===== config.mk =====
export PLATFORM = ihp-sg13g2
export DESIGN_NAME = wr_frame_ctrl
export DESIGN_NICKNAME = d
export VERILOG_FILES = /design/src/rtl/fifo_pkg.sv /design/src/rtl/wr_frame_ctrl.sv
export SDC_FILE = /design/constraint.sdc
export NUM_CORES = 1
export LEC_CHECK = 0
export BUFFER_PORTS_ARGS = -buffer_cell sg13g2_buf_4
export CORE_UTILIZATION = 45
export DETAILED_ROUTE_END_ITERATION = 10
export GPL_TIMING_DRIVEN = 0
export HOLD_SLACK_MARGIN = 0.06
export PLACE_DENSITY = 0.73
export SETUP_SLACK_MARGIN = 0.5
export SLEW_MARGIN = 10
export SYNTH_ARGS = -nofsm -noshare
export SYNTH_HDL_FRONTEND = slang
export SYNTH_SLANG_ARGS = --single-unit
export TNS_END_PERCENT = 20

===== constraint.sdc =====
create_clock -name wclk -period 1.21 [get_ports wclk]
set_clock_uncertainty 0.2 [all_clocks]
set_input_delay 0.121 -clock wclk [delete_from_list [all_inputs] [get_ports wclk]]
set_output_delay 0.121 -clock wclk [all_outputs]
set_load 0.01 [all_outputs]

===== src/rtl/fifo_pkg.sv =====
// Shared definitions for the FIFO write-side frame controller.
package fifo_pkg;

  localparam int unsigned DATA_W_DEF = 8;

  typedef enum logic [1:0] {
    ST_IDLE    = 2'd0,
    ST_SEND_LO = 2'd1,
    ST_SEND_HI = 2'd2
  } wr_state_e;

endpackage


===== src/rtl/wr_frame_ctrl.sv =====
// Write-side frame controller: splits a one- or two-word request into
// FIFO write strobes, stalling on wfull and counting words written.
module wr_frame_ctrl
  import fifo_pkg::*;
#(
  parameter int unsigned DATA_W = DATA_W_DEF
) (
  input  logic                  wclk,
  input  logic                  wrst_n,
  input  logic [2*DATA_W-1:0]   in_data,
  input  logic                  in_wide,
  input  logic                  in_valid,
  output logic                  in_ready,
  input  logic                  wfull,
  output logic                  winc,
  output logic [DATA_W-1:0]     wdata,
  output logic                  busy,
  output logic [7:0]            wr_cnt
);

  wr_state_e             state_q, state_d;
  logic [2*DATA_W-1:0]   hold_data_q;
  logic                  hold_wide_q;
  logic                  rdy_en_q;
  logic [7:0]            wr_cnt_q;
  logic                  accept;

  // rdy_en_q keeps in_ready low during reset and until the first edge after release.
  always_ff @(posedge wclk or negedge wrst_n) begin
    if (!wrst_n) begin
      state_q     <= ST_IDLE;
      hold_data_q <= '0;
      hold_wide_q <= 1'b0;
      rdy_en_q    <= 1'b0;
      wr_cnt_q    <= '0;
    end else begin
      state_q  <= state_d;
      rdy_en_q <= 1'b1;
      if (accept) begin
        hold_data_q <= in_data;
        hold_wide_q <= in_wide;
      end
      if (winc) begin
        wr_cnt_q <= wr_cnt_q + 8'd1;
      end
    end
  end

  always_comb begin
    state_d  = state_q;
    in_ready = 1'b0;
    accept   = 1'b0;
    winc     = 1'b0;
    wdata    = '0;
    unique case (state_q)
      ST_IDLE: begin
        in_ready = rdy_en_q;
        accept   = rdy_en_q && in_valid;
        if (accept) begin
          state_d = ST_SEND_LO;
        end
      end
      ST_SEND_LO: begin
        winc  = !wfull;
        wdata = hold_data_q[DATA_W-1:0];
        if (!wfull) begin
          state_d = hold_wide_q ? ST_SEND_HI : ST_IDLE;
        end
      end
      ST_SEND_HI: begin
        winc  = !wfull;
        wdata = hold_data_q[2*DATA_W-1:DATA_W];
        if (!wfull) begin
          state_d = ST_IDLE;
        end
      end
      default: begin
        state_d = ST_IDLE;
      end
    endcase
  end

  assign busy   = (state_q != ST_IDLE);
  assign wr_cnt = wr_cnt_q;

endmodule


==> reports/metrics.csv, run 1 <==
stage,metric,value,unit
outcome,status,finished with violations,
outcome,violated checks,hold timing,
floorplanning,Die X,105,µm
finish,share of cells above drive strength 1,49.7,%
placed_design,IO buf count,39,
yosys,sequential cell area fraction in the yosys report,61.6,%
timing,unrepaired setup endpoints after global routing,true,
grt,first-pass GRT wire length,7170,µm
yosys,Compound-Gate Fraction of Synth Area,4.39,%
yosys,#FFs+latches synth,28,
finish,Non-Filler Instances,171,
detailed_routing,# DRC,0,
power_and_ir_drop,cell leakage power,115,nW
floorplanning,die height,105,µm
timing,Worst-Margin Slew,0.208,ns
floorplanning,Initial Util,47.0,%
power_and_ir_drop,VDD IR max,6.33,mV
timing,Final Hold Fails,18,
clocking,CTS tree,built,
worst_setup_path,r2r endpoint,hold_data_q[8],
detailed_routing,vias,971,
timing,Fmax achieved,0.832,GHz
grt,global route total overflow,0,
worst_setup_path,Worst Setup EP,wdata[7],
placed_design,Post-Place Cells,150,
clocking,Worst-path clk slew,0.05,ns
detailed_routing,First-pass DRT Iterations,4,
yosys,post-synthesis net count,122,
floorplanning,Core ar.,4740,µm²
placed_design,dpl hpwl,3350,µm
job,max-cap violations,0,
yosys,"Distinct cells, synth",19,
finish,Area Growth Syn to Fin,59.0,%
worst_setup_path,Crit Path Max Fanout,8,
worst_setup_path,Reg2Reg Setup Slack,0.02,ns
timing,Max Slew Vio Count,0,
clocking,htree depth,2,
grt,All-Layer GR Usage,6.16,%
clocking,insertion delay to the later sink of the worst-skew pair,0.20,ns
worst_setup_path,worst setup path start,state_q[0],
timing,final setup vio count,0,
clocking,clock buffer depth,2,
clocking,CTS sink cnt,28,
yosys,Mapped Cells,101,
grt,largest net degree at the start of global routing,9,
timing,crit path time final,1.20,ns
placed_design,Placed Area,2900,µm²
detailed_routing,Routed WL per cell,27.8,µm
floorplanning,Rows,18,
finish,Reg area,1390,µm²
grt,routing usage on Metal3,8.61,%
finish,Nets,191,
yosys,mux contribution to synthesized area,13.9,%
timing,max-fanout violation count,0,
yosys,largest family of logic cells by synthesized area,multiplexers,
worst_setup_path,worst r2r src,state_q[1],
worst_setup_path,WP data arrival,0.88,ns
finish,design area,3540,µm²
finish,area of the multi-input gates,809,µm²
yosys,Syn. warnings,1,
worst_setup_path,CP Launch Type,register,
power_and_ir_drop,power density cells,978,nW/µm²
yosys,XOR/XNOR Fraction of Synth Area,5.87,%
clocking,Root Driver,buf_4,
timing,setup TNS,0,ns
detailed_routing,post-route ant nets,0,
grt,Metal4 GRT Util,0,%
worst_setup_path,R2R cell count,7,
hold_path,HP Class,primary input to register,
hold_path,hold-critical path depth,3,
worst_setup_path,Worst setup EP type,output pin,
yosys,Post-Syn Area,2230,µm²
grt,global route hottest layer,Metal2,
placed_design,RePlAce Congestion,0.515,
timing,worst-case hold slack,-0.0927,ns
grt,number of global-route vias before repair,1044,
timing,Slew Limit Headroom,91.7,%
grt,initial antenna violation count,0,
finish,Ant. Diodes,0,
worst_setup_path,Worst EP required,0.89,ns
finish,fillcell total,185,
detailed_routing,Detailed Route Iter0 Violations,46,
floorplanning,tap cells,0,
worst_setup_path,kind of critical path,register to output pin,
detailed_routing,DR vias/cell,5.68,
grt,Metal2 Use GR,17.2,%
floorplanning,Die ar.,11100,µm²
clocking,TritonCTS Buffers,5,
detailed_routing,total wire length,4750,µm
floorplanning,io pins,40,
power_and_ir_drop,PnR Total Power,3.46,mW
timing,final period utilization,99.3,%
yosys,simple-gate share of the synthesized area,8.64,%
yosys,syn avg cell area,22.0,µm²
-- timing repair --
action / 4_1_cts / 5_1_grt
endpoints found under the hold margin: 20 / 20
pin swaps: 25 / 18
gates resized for setup: 52 / 12
setup buffers: 9 / 4
endpoints found under the setup margin: 46 / 69
-- worst min path at each step --
| stage | start | endpoint |
|---|---|---|
| after floorplan | wrst_n | hold_data_q[0] |
| after global placement | wr_cnt[7] | wr_cnt[7] |
| after detailed placement | wr_cnt[7] | wr_cnt[7] |
| after CTS | in_data[15] | hold_data_q[15] |
| after global routing | in_data[14] | hold_data_q[14] |
| final | wfull | wr_cnt[7] |
-- registers in the layout, indices dropped and copies added (netlist names) --
name,cells
hold_data_q,16
hold_wide_q,1
rdy_en_q,1
state_q,2
wr_cnt,8
-- per-stage QoR --
stage / setup slack (ns) / utilization, %
6_report: 0.00822 / 74.8
5_1_grt: -0.0655 / 74.8
4_1_cts: -0.0197 / 72.3
3_5_place_dp: -0.374 / 61.2
3_3_place_gp: -0.000599 / 59.7
2_1_floorplan: 0.197 / -
-- placed cells by master, fill, tap and decap left out, drive strengths merged, types with 2 or more instances in the layout --
cell type,instances
nor2b,3
xor2,6
nand3,3
nor2,2
dfrbpq,28
nand2,4
nor4,4
nor3,3
inv,12
xnor2,3
buf,74
mux2,17
a22oi,9
-- cells in the mapped netlist (all sizes together) --
| library cell | number | area share [%] |
|---|---|---|
| a22oi | 9 | 4.4 |
| and2 | 1 | 0.41 |
| buf | 4 | 2.4 |
| dfrbpq | 28 | 62 |
| inv | 12 | 2.9 |
| mux2 | 17 | 14 |
| nand2 | 4 | 1.3 |
| nand3 | 3 | 1.2 |
| nand4 | 1 | 0.49 |
| nor2 | 2 | 0.82 |
| nor2b | 3 | 1.2 |
| nor3 | 3 | 1.2 |
| nor4 | 4 | 2.0 |
| tiehi | 1 | 0.33 |
| xnor2 | 3 | 2.0 |
| xor2 | 6 | 3.9 |
-- layer usage --
metal | up-vias | wire length, µm
Metal5 | - | 0
Metal4 | 0 | 106
Metal3 | 20 | 2000
Metal2 | 444 | 2650
Metal1 | 507 | -
-- worst max-delay path, cell delays in order, from the launching register on --
cell,delay (ns)
dfrbpq_2,0.21
nor2b_2,0.12
buf_8,0.09
buf_16,0.07
a22oi_1,0.07
inv_1,0.04
buf_4,0.09
-- power breakdown --
part | switching (mW) | total (mW) | internal [mW]
logic | 0.379 | 1.16 | 0.783
clock network | 0.197 | 0.378 | 0.181
registers | 0.195 | 1.92 | 1.73
total | 0.770 | 3.46 | 2.69
-- cell type report --
cell class	instances	share of cell area, %
Buffer	4	2.82
Clock buffer	8	2.67
Inverter	12	1.90
Multi-Input combinational cell	56	22.9
Sequential cell	28	39.3
Tie cell	1	0.205
Timing Repair Buffer	62	30.3
-- cell families (layout without fill, tap and decap cells) --
logic type	count (synthesis)	count (layout)
buffers and inverters	16	86
AO/OA/AOI/OAI	9	9
XOR/XNOR	9	9
multiplexers	17	17
AND/OR/NAND/NOR	21	21
other	1	1
flip-flops	28	28
No activity file was read; power rests on OpenSTA's default activity.
==> run 2: changes to the inputs <==
- CELL_PAD_IN_SITES_DETAIL_PLACEMENT: unset -> 1
- CELL_PAD_IN_SITES_GLOBAL_PLACEMENT: unset -> 1
- CORE_UTILIZATION: 45 -> 41
- PLACE_DENSITY: 0.73 -> 0.8
==> run 2 against run 1 <==
Against the previous run: the run ends with hold timing, setup timing unresolved; sequential share of layout area rose by 0.22 points; clock power is 3% lower; first-iteration DRC count is 43% lower; non-clock buffer count is 2 lower; register-to-register slack lost 0.02 ns; final cell count is 1.2% lower; clock-buffer cell count unchanged; routed wire length rose by 0.97%; cell area decreased by 0.82%; via count fell by 5.1%; global-route usage down 0.12 points; combinational power down 4%; largest cell class unchanged; largest power group unchanged.
==> reports/metrics.csv, run 2 (synthesis gave the netlist of run 1 again) <==
stage,metric,value,unit
outcome,status,finished with violations,
outcome,violated checks,"hold timing, setup timing",
clocking,htree depth,2,
power_and_ir_drop,VDD IR max,6.00,mV
placed_design,IO buf count,39,
detailed_routing,First-pass DRT Iterations,3,
worst_setup_path,"slowest stage delay, CP",0.20,ns
finish,fillcell total,291,
timing,setup TNS,-0.000289,ns
job,max-cap violations,0,
grt,global route total overflow,0,
timing,Fmax achieved,0.826,GHz
power_and_ir_drop,power density cells,964,nW/µm²
timing,unrepaired setup endpoints after global routing,true,
grt,first-pass GRT wire length,7710,µm
floorplanning,Rows,19,
floorplanning,Die ar.,11800,µm²
placed_design,Post-Place Cells,149,
finish,max reg flops,16,
grt,largest net degree at the start of global routing,9,
clocking,Worst-path clk slew,0.05,ns
timing,max-fanout violation count,0,
timing,Worst-Margin Slew,0.216,ns
worst_setup_path,Worst EP required,0.89,ns
clocking,insertion delay to the later sink of the worst-skew pair,0.19,ns
detailed_routing,total wire length,4800,µm
clocking,TritonCTS Buffers,5,
floorplanning,io pins,40,
clocking,clock buffer depth,2,
placed_design,dpl hpwl,3520,µm
finish,Ant. Diodes,0,
timing,final worst-path setup slack,-0.000289,ns
detailed_routing,# DRC,0,
detailed_routing,Metal3 Wirelength,2020,µm
finish,most frequent cells in the layout,"buf_4, dfrbpq_1, buf_8",
finish,"most common cell after layout, fill and taps aside",buf_4,
timing,Max Slew Vio Count,0,
clocking,CTS tree,built,
timing,Final Hold Fails,18,
power_and_ir_drop,cell leakage power,128,nW
floorplanning,Core ar.,5240,µm²
worst_setup_path,WP data arrival,0.89,ns
timing,final setup vio count,1,
finish,share of cells above drive strength 1,49.7,%
floorplanning,die height,109,µm
finish,Top reg by flops,hold_data_q,
finish,Area Growth Syn to Fin,57.7,%
detailed_routing,Detailed Route Iter0 Violations,26,
worst_setup_path,ordered cell list for the critical path,"nor2b_1, buf_2, buf_8, a22oi_1, inv_1, buf_8",
hold_path,HP Class,primary input to register,
finish,Nets,189,
worst_setup_path,kind of critical path,register to output pin,
floorplanning,Die X,109,µm
timing,crit path time final,1.21,ns
detailed_routing,DR vias/cell,5.45,
worst_setup_path,critical path's top delay family,buffers and inverters,
grt,number of global-route vias before repair,1063,
detailed_routing,Metal4 WL post-DR,28,µm
grt,initial antenna violation count,0,
floorplanning,tap cells,0,
clocking,CTS sink cnt,28,
placed_design,RePlAce Congestion,0.508,
floorplanning,Initial Util,42.5,%
worst_setup_path,CP Launch Type,register,
timing,final period utilization,100,%
timing,Slew Limit Headroom,91.4,%
grt,All-Layer GR Usage,6.04,%
worst_setup_path,Worst setup EP type,output pin,
detailed_routing,vias,921,
worst_setup_path,Crit Path Max Fanout,8,
detailed_routing,post-route ant nets,0,
worst_setup_path,"Slowest-stage cell, CP",dfrbpq_2,
clocking,Root Driver,buf_4,
detailed_routing,length of routed wiring on Metal2,2750,µm
finish,Non-Filler Instances,169,
detailed_routing,Routed WL per cell,28.4,µm
timing,worst-case hold slack,-0.0866,ns
worst_setup_path,critical path buffer and inverter count,4,
worst_setup_path,Worst path most repeated cell,buf_8,
## run 2: cell count changes in the layout (fill, tap and decap cells not counted), moves of 2 or more
cell / change
buf_4: +2
buf_2: -2
dfrbpq_2: -2
dfrbpq_1: +2
buf_1: -2
## run 2: power by group
group          internal [mW]  switching [mW]
clock network          0.181           0.186
registers               1.72           0.188
logic                  0.738           0.369
total                   2.64           0.742
## run 2: final cells by class
cell class,count,area [µm²],share of cell area [%]
sequential,28,1390,39.5
timing repair buffer,60,1060,30.2
multi-input combinational,56,807,23.0
clock buffer,8,94.3,2.69
buffer,4,85.3,2.43
inverter,12,68.9,1.96
tie,1,7.26,0.207
## run 2: repair_timing
item	in CTS	in global routing
setup endpoints to repair	69	54
resized for setup	52	11
gates cloned	0	0
setup buffers	8	4
pin swaps	20	15
endpoints found under the hold margin	25	25
## run 2: metal layers
layer,vias to the layer above,GRT usage [%],part of all wire (%)
Metal3,3,8.62,42
Metal1,501,-,-
Metal4,0,0,0.58
Metal2,417,16.7,57
Metal5,-,0,0
## run 2: per-stage QoR
stage | utilization [%] | total power, mW | area [µm²] | hold slack (ns) | worst slack (ns)
2_1_floorplan | - | 2.23 | 2260 | 0.0180 | 0.197
3_3_place_gp | 53.9 | 2.62 | 2830 | 0.0710 | 0.00114
3_5_place_dp | 55.2 | 2.67 | 2890 | 0.0704 | -0.377
4_1_cts | 65.2 | 3.30 | 3420 | -0.0952 | -0.00434
5_1_grt | 67.0 | 3.55 | 3510 | -0.106 | -0.0657
6_report | 67.0 | 3.38 | 3510 | -0.0866 | -0.000289
## run 2: worst paths after layout
check                             endpoint  slack [ns]  cells after the start        start
max in group asynchronous  hold_data_q[13]        0.54                      4       wrst_n
min                        hold_data_q[12]       -0.09                      2  in_data[12]
min in group asynchronous   hold_data_q[8]        0.01                      2       wrst_n
max reg2reg                hold_data_q[10]     -0.0003                      8   state_q[0]
min reg2reg                      wr_cnt[7]        0.09                      1    wr_cnt[7]
max                               wdata[4]     -0.0003                      6   state_q[0]
==> run 3: changes to the inputs <==
- PLACE_DENSITY: 0.8 -> 0.85
==> run 3 against run 2 <==
Against the previous run: the flow still finishes with violations (hold timing, setup timing); sequential share of layout area decreased by 0.27 points; final cell count increased by 1.2%; largest cell class unchanged; register-to-register slack got worse by 0.06 ns; die area unchanged; worst hold slack got worse by 0.0034 ns; sequential cell count unchanged; critical path type is now register to register; largest power group unchanged.
==> reports/metrics.csv, run 3 (synthesis gave the netlist of run 1 again) <==
stage,metric,value,unit
outcome,status,finished with violations,
outcome,violated checks,"hold timing, setup timing",
timing,Slew Limit Headroom,91.1,%
worst_setup_path,Worst path most repeated cell,buf_16,
finish,"most common cell after layout, fill and taps aside",buf_4,
timing,unrepaired setup endpoints after global routing,true,
worst_setup_path,Worst setup EP type,register,
timing,final worst-path setup slack,-0.0622,ns
detailed_routing,Detailed Route Iter0 Violations,83,
placed_design,IO buf count,39,
detailed_routing,Metal3 Wirelength,2180,µm
floorplanning,io pins,40,
floorplanning,die height,109,µm
worst_setup_path,ordered cell list for the critical path,"buf_1, nor2_2, nand3_1, buf_8, buf_16, buf_16, buf_16, mux2_1",
clocking,insertion delay to the later sink of the worst-skew pair,0.20,ns
worst_setup_path,critical path's top delay family,buffers and inverters,
clocking,CTS tree,built,
timing,final period utilization,105,%
worst_setup_path,critical path buffer and inverter count,5,
worst_setup_path,"slowest stage delay, CP",0.21,ns
floorplanning,Die ar.,11800,µm²
detailed_routing,First-pass DRT Iterations,6,
power_and_ir_drop,power density cells,978,nW/µm²
clocking,TritonCTS Buffers,5,
grt,number of global-route vias before repair,1123,
power_and_ir_drop,VDD IR max,7.26,mV
finish,Ant. Diodes,0,
placed_design,RePlAce Congestion,0.530,
finish,Area Growth Syn to Fin,59.0,%
finish,Non-Filler Instances,171,
worst_setup_path,WP data arrival,1.15,ns
finish,final core occ,67.6,%
job,max-cap violations,0,
detailed_routing,vias,992,
grt,All-Layer GR Usage,6.68,%
detailed_routing,length of routed wiring on Metal2,3170,µm
finish,most frequent cells in the layout,"buf_4, buf_8, dfrbpq_1",
detailed_routing,# DRC,0,
grt,first-pass GRT wire length,8420,µm
grt,initial antenna violation count,0,
worst_setup_path,kind of critical path,register to register,
finish,share of cells above drive strength 1,48.5,%
floorplanning,Initial Util,42.5,%
grt,largest net degree at the start of global routing,9,
detailed_routing,Metal4 WL post-DR,61,µm
grt,routing usage on Metal3,9.34,%
grt,Metal4 GRT Util,0,%
power_and_ir_drop,cell leakage power,127,nW
grt,global route total overflow,0,
detailed_routing,total wire length,5410,µm
clocking,Root Driver,buf_4,
grt,Metal2 Use GR,18.7,%
worst_setup_path,Worst EP required,1.09,ns
worst_setup_path,"Slowest-stage cell, CP",dfrbpq_2,
timing,worst-case hold slack,-0.0900,ns
finish,max reg flops,16,
floorplanning,Die X,109,µm
placed_design,dpl hpwl,3680,µm
floorplanning,Rows,19,
detailed_routing,DR vias/cell,5.80,
placed_design,Post-Place Cells,150,
grt,global route hottest layer,Metal2,
floorplanning,Core ar.,5240,µm²
power_and_ir_drop,PnR Total Power,3.46,mW
timing,Final Hold Fails,18,
finish,Top reg by flops,hold_data_q,
timing,max-fanout violation count,0,
timing,Fmax achieved,0.786,GHz
detailed_routing,Routed WL per cell,31.7,µm
finish,Nets,191,
timing,Max Slew Vio Count,0,
worst_setup_path,CP Launch Type,register,
clocking,htree depth,2,
hold_path,HP Class,primary input to register,
timing,crit path time final,1.27,ns
timing,final setup vio count,16,
placed_design,Setup WS pre-CTS,-0.416,ns
clocking,CTS sink cnt,28,
worst_setup_path,Crit Path Max Fanout,8,
floorplanning,tap cells,0,
clocking,clock buffer depth,2,
timing,Worst-Margin Slew,0.222,ns
clocking,Worst-path clk slew,0.05,ns
detailed_routing,post-route ant nets,0,
-- run 3: cell count changes in the layout (fill, tap and decap cells not counted), sizes merged --
| cell | delta |
|---|---|
| buf | +2 |
-- run 3: worst paths after layout --
check                      slack, ns  cells past startpoint   startpoint               to
max reg2reg                    -0.06                      8   state_q[0]  hold_data_q[10]
max in group asynchronous       0.53                      3       wrst_n  hold_data_q[10]
min reg2reg                     0.10                      1    wr_cnt[7]        wr_cnt[7]
max                            -0.06                      8   state_q[0]  hold_data_q[10]
min                            -0.09                      2  in_data[15]  hold_data_q[15]
min in group asynchronous          0                      2       wrst_n        wr_cnt[7]
-- run 3: stage by stage --
| stage | instance area [µm²] | TNS, ns |
|---|---|---|
| floorplan | 2260 | 0 |
| global placement | 2830 | -0.00176 |
| detailed placement | 2900 | -3.60 |
| CTS | 3450 | -0.138 |
| global route | 3540 | -2.54 |
| finish | 3540 | -0.596 |
-- run 3: area by class of cell --
cell class              count  area (µm²)
plain buffers               4        85.3
clock buffers               8        94.3
fillers                   295        1700
inverters                  12        67.1
multi-input cells          56         809
flip-flops and latches     28        1390
tie cells                   1        7.26
repair buffers             62        1090
-- run 3: power breakdown --
| part | switching (mW) | internal [mW] | total [mW] |
|---|---|---|---|
| combinational | 0.393 | 0.765 | 1.16 |
| clock | 0.194 | 0.181 | 0.375 |
| sequential | 0.205 | 1.72 | 1.93 |
-- run 3: timing repair --
action	4_1_cts	5_1_grt
pin swaps	20	21
endpoints found under the hold margin	21	21
endpoints found under the setup margin	69	46
gates resized for setup	54	6
setup buffers	8	5
-- run 3: worst register-to-register path, stage delays in order (launching register included) --
cell and delay, ns:
dfrbpq_2 0.21, buf_1 0.08, nor2_2 0.06, nand3_1 0.13
buf_8 0.12, buf_16 0.08, buf_16 0.07, buf_16 0.08
mux2_1 0.13
-- run 3: routing by layer --
layer	vias up	part of all wire, %
Metal4	0	1.1
Metal2	475	59
Metal5	-	0
Metal1	507	-
Metal3	10	40
